**src/rtl/uart_rx_unit_pkg.sv**
```systemverilog
// Shared definitions for the UART receive path: FSM state encoding,
// default oversampling ratio and the baud tick divisor calculation.
package uart_rx_unit_pkg;

    localparam int DEFAULT_OVERSAMPLE = 16;

    typedef enum logic [2:0] {
        ST_IDLE       = 3'd0,
        ST_START      = 3'd1,
        ST_DATA       = 3'd2,
        ST_STOP       = 3'd3,
        ST_BREAK_WAIT = 3'd4
    } rx_state_t;

    // Clocks per oversample tick, floored, never below one.
    function automatic int calc_div(input int clk_freq, input int baud, input int oversample);
        int div;
        div = clk_freq / (baud * oversample);
        return (div < 1) ? 1 : div;
    endfunction

endpackage

```
**src/rtl/uart_rx_unit_baud_tick_gen.sv**
```systemverilog
// Free-running divider producing a one-clock tick every DIV clocks,
// used as the oversampling time base for the receiver.
module baud_tick_gen #(
    parameter int DIV = 1
) (
    input  logic clk,
    input  logic rst,
    output logic os_tick
);

    localparam int CW = (DIV > 1) ? $clog2(DIV) : 1;
    localparam logic [CW-1:0] LAST = CW'(DIV - 1);

    logic [CW-1:0] cnt;

    // NOTE: sequential state uses non-blocking assignments so every flop
    // samples the pre-edge values regardless of statement order.
    always_ff @(posedge clk) begin
        if (rst) begin
            cnt <= '0;
        end else if (cnt == LAST) begin
            cnt <= '0;
        end else begin
            cnt <= cnt + 1'b1;
        end
    end

    assign os_tick = (cnt == LAST);

endmodule

```
**src/rtl/uart_rx_unit.sv**
```systemverilog
// 8N1 UART receiver: synchronizes the serial line, oversamples it and
// reports each received byte or framing error with a one-clock pulse.
module uart_rx_unit
    import uart_rx_unit_pkg::*;
#(
    parameter int CLK_FREQ   = 50_000_000,
    parameter int BAUD       = 9600,
    parameter int OVERSAMPLE = DEFAULT_OVERSAMPLE
) (
    input  logic       clk,
    input  logic       rst,
    input  logic       i_rx,
    output logic [7:0] o_rx_data,
    output logic       os_rx_done,
    output logic       os_frame_err,
    output logic       os_busy
);

    localparam int DIV = calc_div(CLK_FREQ, BAUD, OVERSAMPLE);
    localparam int SW  = (OVERSAMPLE > 1) ? $clog2(OVERSAMPLE) : 1;
    localparam logic [SW-1:0] LAST_SAMPLE = SW'(OVERSAMPLE - 1);
    localparam logic [SW-1:0] MID_SAMPLE  = SW'(OVERSAMPLE / 2 - 1);

    logic            rx_meta;
    logic            rx_sync;
    logic            tick;
    rx_state_t       state;
    logic [SW-1:0]   sample_cnt;
    logic [2:0]      bit_cnt;
    logic [7:0]      shift;

    baud_tick_gen #(.DIV(DIV)) u_tick (
        .clk     (clk),
        .rst     (rst),
        .os_tick (tick)
    );

    // Synchronizer resets to the idle level so reset never looks like a start bit.
    always_ff @(posedge clk) begin
        if (rst) begin
            rx_meta <= 1'b1;
            rx_sync <= 1'b1;
        end else begin
            rx_meta <= i_rx;
            rx_sync <= rx_meta;
        end
    end

    always_ff @(posedge clk) begin
        if (rst) begin
            state        <= ST_IDLE;
            sample_cnt   <= '0;
            bit_cnt      <= '0;
            shift        <= '0;
            o_rx_data    <= '0;
            os_rx_done   <= 1'b0;
            os_frame_err <= 1'b0;
            os_busy      <= 1'b0;
        end else begin
            os_rx_done   <= 1'b0;
            os_frame_err <= 1'b0;
            case (state)
                ST_IDLE: begin
                    if (!rx_sync) begin
                        state      <= ST_START;
                        sample_cnt <= '0;
                        os_busy    <= 1'b1;
                    end
                end
                ST_START: begin
                    if (tick) begin
                        if (sample_cnt == MID_SAMPLE) begin
                            sample_cnt <= '0;
                            if (!rx_sync) begin
                                state   <= ST_DATA;
                                bit_cnt <= '0;
                            end else begin
                                state   <= ST_IDLE;
                                os_busy <= 1'b0;
                            end
                        end else begin
                            sample_cnt <= sample_cnt + 1'b1;
                        end
                    end
                end
                ST_DATA: begin
                    if (tick) begin
                        if (sample_cnt == LAST_SAMPLE) begin
                            sample_cnt <= '0;
                            shift      <= {rx_sync, shift[7:1]};
                            bit_cnt    <= bit_cnt + 1'b1;
                            if (bit_cnt == 3'd7) begin
                                state <= ST_STOP;
                            end
                        end else begin
                            sample_cnt <= sample_cnt + 1'b1;
                        end
                    end
                end
                ST_STOP: begin
                    if (tick) begin
                        if (sample_cnt == LAST_SAMPLE) begin
                            sample_cnt <= '0;
                            if (rx_sync) begin
                                o_rx_data  <= shift;
                                os_rx_done <= 1'b1;
                                state      <= ST_IDLE;
                                os_busy    <= 1'b0;
                            end else begin
                                os_frame_err <= 1'b1;
                                state        <= ST_BREAK_WAIT;
                            end
                        end else begin
                            sample_cnt <= sample_cnt + 1'b1;
                        end
                    end
                end
                ST_BREAK_WAIT: begin
                    // A line held low after a bad stop bit is a break, not a new start.
                    if (rx_sync) begin
                        state   <= ST_IDLE;
                        os_busy <= 1'b0;
                    end
                end
                default: begin
                    state   <= ST_IDLE;
                    os_busy <= 1'b0;
                end
            endcase
        end
    end

endmodule
```
**config.mk**
```make
export PLATFORM = ihp-sg13g2
export DESIGN_NAME = uart_rx_unit
export DESIGN_NICKNAME = d
export VERILOG_FILES = /design/src/rtl/uart_rx_unit_pkg.sv /design/src/rtl/uart_rx_unit_baud_tick_gen.sv /design/src/rtl/uart_rx_unit.sv
export SDC_FILE = /design/constraint.sdc
export NUM_CORES = 1
export LEC_CHECK = 0
export BUFFER_PORTS_ARGS = -buffer_cell sg13g2_buf_4
export CORE_AREA = 17 17 128 131
export CTS_CLUSTER_DIAMETER = 100
export DETAILED_ROUTE_END_ITERATION = 6
export DIE_AREA = 0 0 145 148
export PLACE_DENSITY_LB_ADDON = 0.12
export SETUP_SLACK_MARGIN = 0.15
export SYNTH_ARGS = -nofsm -noshare
export SYNTH_HDL_FRONTEND = slang
export SYNTH_SLANG_ARGS = --single-unit
```
**constraint.sdc**
```tcl
create_clock -name clk -period 3.3 [get_ports clk]
set_clock_uncertainty 0.05 [all_clocks]
set_input_delay 0.825 -clock clk [delete_from_list [all_inputs] [get_ports clk]]
set_output_delay 0.825 -clock clk [all_outputs]
set_load 0.01 [all_outputs]
```
After elaboration in Yosys (flattened, before gate mapping)
Index checks and enable logic that the tools add are counted.
W data, S select, Z words.
{"block": "totals", "word_cells": 82, "latch_bits": 0, "memories": 0, "rom_bits": 0, "ramBits": 0, "output_inout_bits": 11, "in_bits": 3, "ff_bits": 40}
{"block": "op_classes", "multipliers": 0, "n_addsub": 3, "reduce_logical": 12, "n_lt_le_gt_ge": 0, "div": 0, "shifts": 0, "n_eq_ne": 19, "bitwise_logic": 4, "n_mux": 33}
{"op": "$mux W3", "n": 15}
{"op": "$mux W4", "n": 5}
{"op": "$ne A2 B2 Y1 const B", "n": 10}
{"op": "$pmux W3 S5", "n": 1}
{"op": "$pmux W4 S3", "n": 1}
{"op": "$reduce_and A6 Y1", "n": 2}
{"op": "$add A9 B1 Y9 const B", "n": 1}
{"op": "$eq A9 B9 Y1 const B", "n": 1}
{"op": "$reduce_and A9 Y1", "n": 1}
{"op": "$mux W1", "n": 8}
{"op": "$reduce_and A4 Y1", "n": 2}
{"op": "$eq A3 B2 Y1 const B", "n": 2}
{"op": "$eq A3 B3 Y1 const B", "n": 2}
{"op": "$pmux W3 S2", "n": 1}
{"op": "$pmux W1 S5", "n": 1}
{"op": "$add A4 B1 Y4 const B", "n": 1}
{"op": "$eq A4 B3 Y1 const B", "n": 1}
{"op": "$eq A4 B4 Y1 const B", "n": 1}
{"op": "$not A1 Y1", "n": 4}
{"op": "$reduce_or A2 Y1", "n": 2}
{"op": "$reduce_or A4 Y1", "n": 1}
{"op": "$add A3 B1 Y3 const B", "n": 1}
{"op": "$eq A3 B1 Y1 const B", "n": 1}
{"op": "$logic_not A3 Y1", "n": 1}
{"op": "5 further kinds", "n": 5}

Longest topological paths before layout
{"block": "depth", "depth_word": 5, "mapped_depth": 7, "depth_no_buf": 5}

Modules after synthesis
A second synthesis with hierarchy kept.
{"block": "hier_totals", "cells_unflattened": 230, "hier_area_um2": 3777.5}
{"module": "uart_rx_unit", "instances": 1, "area_each_um2": 2995.5, "cells_each": 186, "seq_area_each_um2": 1518.7}
{"module": "baud_tick_gen", "instances": 1, "area_each_um2": 782.0, "cells_each": 44, "seq_area_each_um2": 440.9}

Least setup slack after synthesis
No wires, ideal clock.
{"block": "synth_timing", "path_type": "input -> register", "from": "in rst", "to": "reg sample_cnt[0]", "t_required_ns": 3.126, "stages": 3, "setup_ns": 0.124, "setup_slack_ns": 1.948, "path_buffers": 2, "arrival_ns": 1.179, "cell_sequence": "buf_1 -> buf_1 -> nor2_1"}
{"item": "from (decl)", "line_no": "uart_rx_unit.sv:11", "text": "input logic rst,"}
{"item": "to (signal assigned)", "line_no": "uart_rx_unit.sv:82", "text": "sample_cnt <= sample_cnt + 1'b1;"}
{"item": "to (signal assigned)", "line_no": "uart_rx_unit.sv:96", "text": "sample_cnt <= sample_cnt + 1'b1;"}
{"item": "to (signal assigned)", "line_no": "uart_rx_unit.sv:114", "text": "sample_cnt <= sample_cnt + 1'b1;"}
{"item": "to (decl)", "line_no": "uart_rx_unit.sv:28", "text": "logic [SW-1:0] sample_cnt;"}
No word-level cell between the ends.

Final worst setup path
{"block": "layout_timing", "from": "in rst", "to": "reg shift[6]"}
{"item": "to (signal assigned)", "line_no": "uart_rx_unit.sv:90", "text": "shift <= {rx_sync, shift[7:1]};"}
{"item": "to (decl)", "line_no": "uart_rx_unit.sv:30", "text": "logic [7:0] shift;"}
No word-level cell between the ends.

==> flow_summary.json <==
{
  "p_leak_nw": 508,
  "cp-end-kind": "flip-flop",
  "die_area_sq_um": 21500,
  "reg2reg_depth": 5,
  "power.internal_mw": 0.802,
  "nWellTaps": 0,
  "cp_max_fo": 8,
  "crit_type": "primary input to flip-flop",
  "status": "completed",
  "start_util_pct": 29.6,
  "power_frac_seq_pct": 69.6,
  "drc": 0,
  "cts_made_buffers": 9,
  "finalNetCount": 271,
  "pwr-share-comb_pct": 8.9,
  "drv_cap": 0,
  "slowest_delay_ns": 0.21,
  "pwr-share-clk_pct": 21.5,
  "holdWs_ns": 0.244,
  "antenna_found_initial": 0,
  "n_antenna_cell": 0,
  "hold_buffers": 0,
  "routed_wl_um": 5590,
  "cts_tree": "built",
  "grt_first_pass_wirelength_um": 9300,
  "grt_setup_unrepaired": "false",
  "r2r_setup_slack_ns": 1.84,
  "metal4_length_um": 32,
  "p_switching_mw": 0.163,
  "vias": 1439,
  "grt_use_total_pct": 4.02,
  "hpwl_um": 4260,
  "cp.required_ns": 3.35,
  "die_x_um": 145,
  "metal2_length_um": 2980,
  "numPortBuffers": 13,
  "clk_pin_slew_ns": 0.04,
  "yosysMostFrequentCell": "dfrbpq_1",
  "ctsResizeCount": 0,
  "wire_per_inst_um": 21.0,
  "globalplace.congestion": 0.445,
  "syn_area_sq_um": 3580,
  "htree_levels": 3,
  "slew_violations": 0,
  "yosysTopAreaCell": "dfrbpq_1",
  "finalHoldViolations": 0,
  "grt_pass1_vias": 1504,
  "pin_count": 14,
  "cp_slowest_cell": "buf_1",
  "grt_max_degree": 9,
  "wl_metal3_um": 2580,
  "synthTopCellsByArea": "dfrbpq_1, nand2_1, mux2_1",
  "path_cells": "buf_4 -> buf_1 -> buf_1 -> buf_1 -> a21oi_1",
  "yosysUniqueCellTypes": 28,
  "first_iter_violations": 82,
  "drt.antenna.violating_nets": 0,
  "drive_gt1_share_pct": 9.40,
  "holdCritStartpoint": "rx_meta",
  "crit_path_start": "rst",
  "synthCells": 205,
  "worst_slew_pin_slew_ns": 0.436,
  "reg2reg_to": "o_rx_data[3]",
  "endpoint": "shift[6]",
  "synth_seq_area_share_pct": 54.7,
  "timing.final.crit_share_pct": 44.4,
  "die_h_um": 148,
  "firstDrtPassIters": 4,
  "drv_fanout": 0,
  "ys_ff_latch": 40,
  "relSlewSlack_pct": 82.6,
  "arrival_ns": 1.52,
  "fin_util_pct": 34.5,
  "fin_crit_ns": 1.47,
  "vdd_drop_max_uv": 2530,
  "insertion_delay_ns": 0.23,
  "core_area_sq_um": 12100,
  "p_sw_share_pct": 16.9,
  "ys_warn_count": 1,
  "hold_class": "flip-flop to flip-flop",
  "area_growth_syn_to_layout_pct": 16.6,
  "r2r-start": "u_tick.cnt[4]",
  "path_common_cell": "buf_1",
  "synth.avg_cell_area_sq_um": 17.5,
  "setup_violations": 0,
  "clock_sinks": 40,
  "busiest_layer": "Metal2",
  "cts_root_buffer": "buf_4",
  "p_per_area_nw_per_um2": 231,
  "viasPerCell": 5.41,
  "grtUsagemetal2_pct": 10.3,
  "cts_setup_buffers": 0,
  "rows": 29,
  "setup_tns_ns": 0,
  "max_freq_ghz": 0.682,
  "use_metal3_pct": 6.34,
  "startpoint_type": "primary input",
  "metal4_usage_pct": 0,
  "hold_depth": 1,
  "fillers": 793,
  "synth_commonest_cells": "dfrbpq_1, nand2_1, nor2_1",
  "clockBufferDepth": 2,
  "synth_top_cell_area_share_pct": 54.7,
  "synth_ff_type": "dfrbpq_1",
  "grt_overflow_total": 0
}
==> layer usage <==
metal	share of wire [%]	up-vias
Metal5	0	-
Metal4	0.57	0
Metal3	46	6
Metal2	53	619
Metal1	-	814
==> stage by stage <==
| step | cells | worst slack [ns] | area (sq um) | power [mW] |
|---|---|---|---|---|
| floorplan | 244 | 1.95 | 3860 | 0.748 |
| global placement | 257 | 1.61 | 4040 | 0.767 |
| detailed placement | 257 | 1.59 | 4040 | 0.766 |
| CTS | 266 | 1.79 | 4170 | 0.975 |
| global route | 266 | 1.65 | 4170 | 1.01 |
| finish | 266 | 1.83 | 4170 | 0.966 |
==> critical path: cells and delay by family <==
kind	cells	cell delay, ns
buffers and inverters	4	0.64
AO/OA/AOI/OAI	1	0.06
==> state kept, by name, indices dropped and copies added (netlist names) <==
name          cells
u_tick.cnt        9
rx_meta           1
bit_cnt           3
o_rx_data         8
os_busy           1
shift             8
os_frame_err      1
rx_sync           1
os_rx_done        1
state             3
sample_cnt        4
==> worst min path at each step <==
| stage | end | slack [ns] |
|---|---|---|
| 5_1_grt | rx_sync | 0.25 |
| 2_1_floorplan | rx_sync | 0.22 |
| 3_5_place_dp | rx_sync | 0.23 |
| 6_report | rx_sync | 0.24 |
| 3_3_place_gp | rx_sync | 0.23 |
| 4_1_cts | rx_sync | 0.25 |
==> cells in the final DEF (no fill, tap or decap), drive strengths merged <==
| master | count |
|---|---|
| nor2b | 7 |
| xor2 | 5 |
| xnor2 | 4 |
| and4 | 2 |
| o21ai | 8 |
| buf | 30 |
| nor4 | 8 |
| mux2 | 11 |
| nand2b | 3 |
| dfrbpq | 40 |
| or2 | 5 |
| and3 | 1 |
| and2 | 12 |
| nor3 | 6 |
| nand4 | 2 |
| tiehi | 40 |
| or4 | 2 |
| inv | 3 |
| nor2 | 20 |
| a21oi | 19 |
| a22oi | 1 |
| or3 | 3 |
| nand3 | 5 |
| nand2 | 29 |
==> layout make-up <==
class / count / area [sq um] / share of cell area [%]
repair buffers: 21 / 247 / 5.91
inverters: 3 / 16.3 / 0.391
flip-flops and latches: 40 / 1960 / 47.0
clock buffers: 9 / 131 / 3.13
tie cells: 40 / 290 / 6.96
multi-input cells: 153 / 1530 / 36.7
==> kinds of logic (layout without fill, tap and decap cells) <==
kind of cell	count (synthesis)	in the layout	share of synthesized area [%]
xor+xnor	9	9	3.65
mux	11	11	5.58
simple gates	105	105	26.4
other cells	1	40	0.203
flops	40	40	54.7
compound gates	28	28	7.15
buf+inv	11	33	2.33
==> power by group through the flow <==
stage / logic (mW) / registers (mW) / clock network, mW
floorplan: 0.0693 / 0.678 / 0
global placement: 0.0867 / 0.681 / 0
detailed placement: 0.0855 / 0.680 / 0
CTS: 0.0862 / 0.672 / 0.217
global route: 0.0988 / 0.673 / 0.237
finish: 0.0859 / 0.672 / 0.207
No activity file was read; power rests on OpenSTA's default activity.
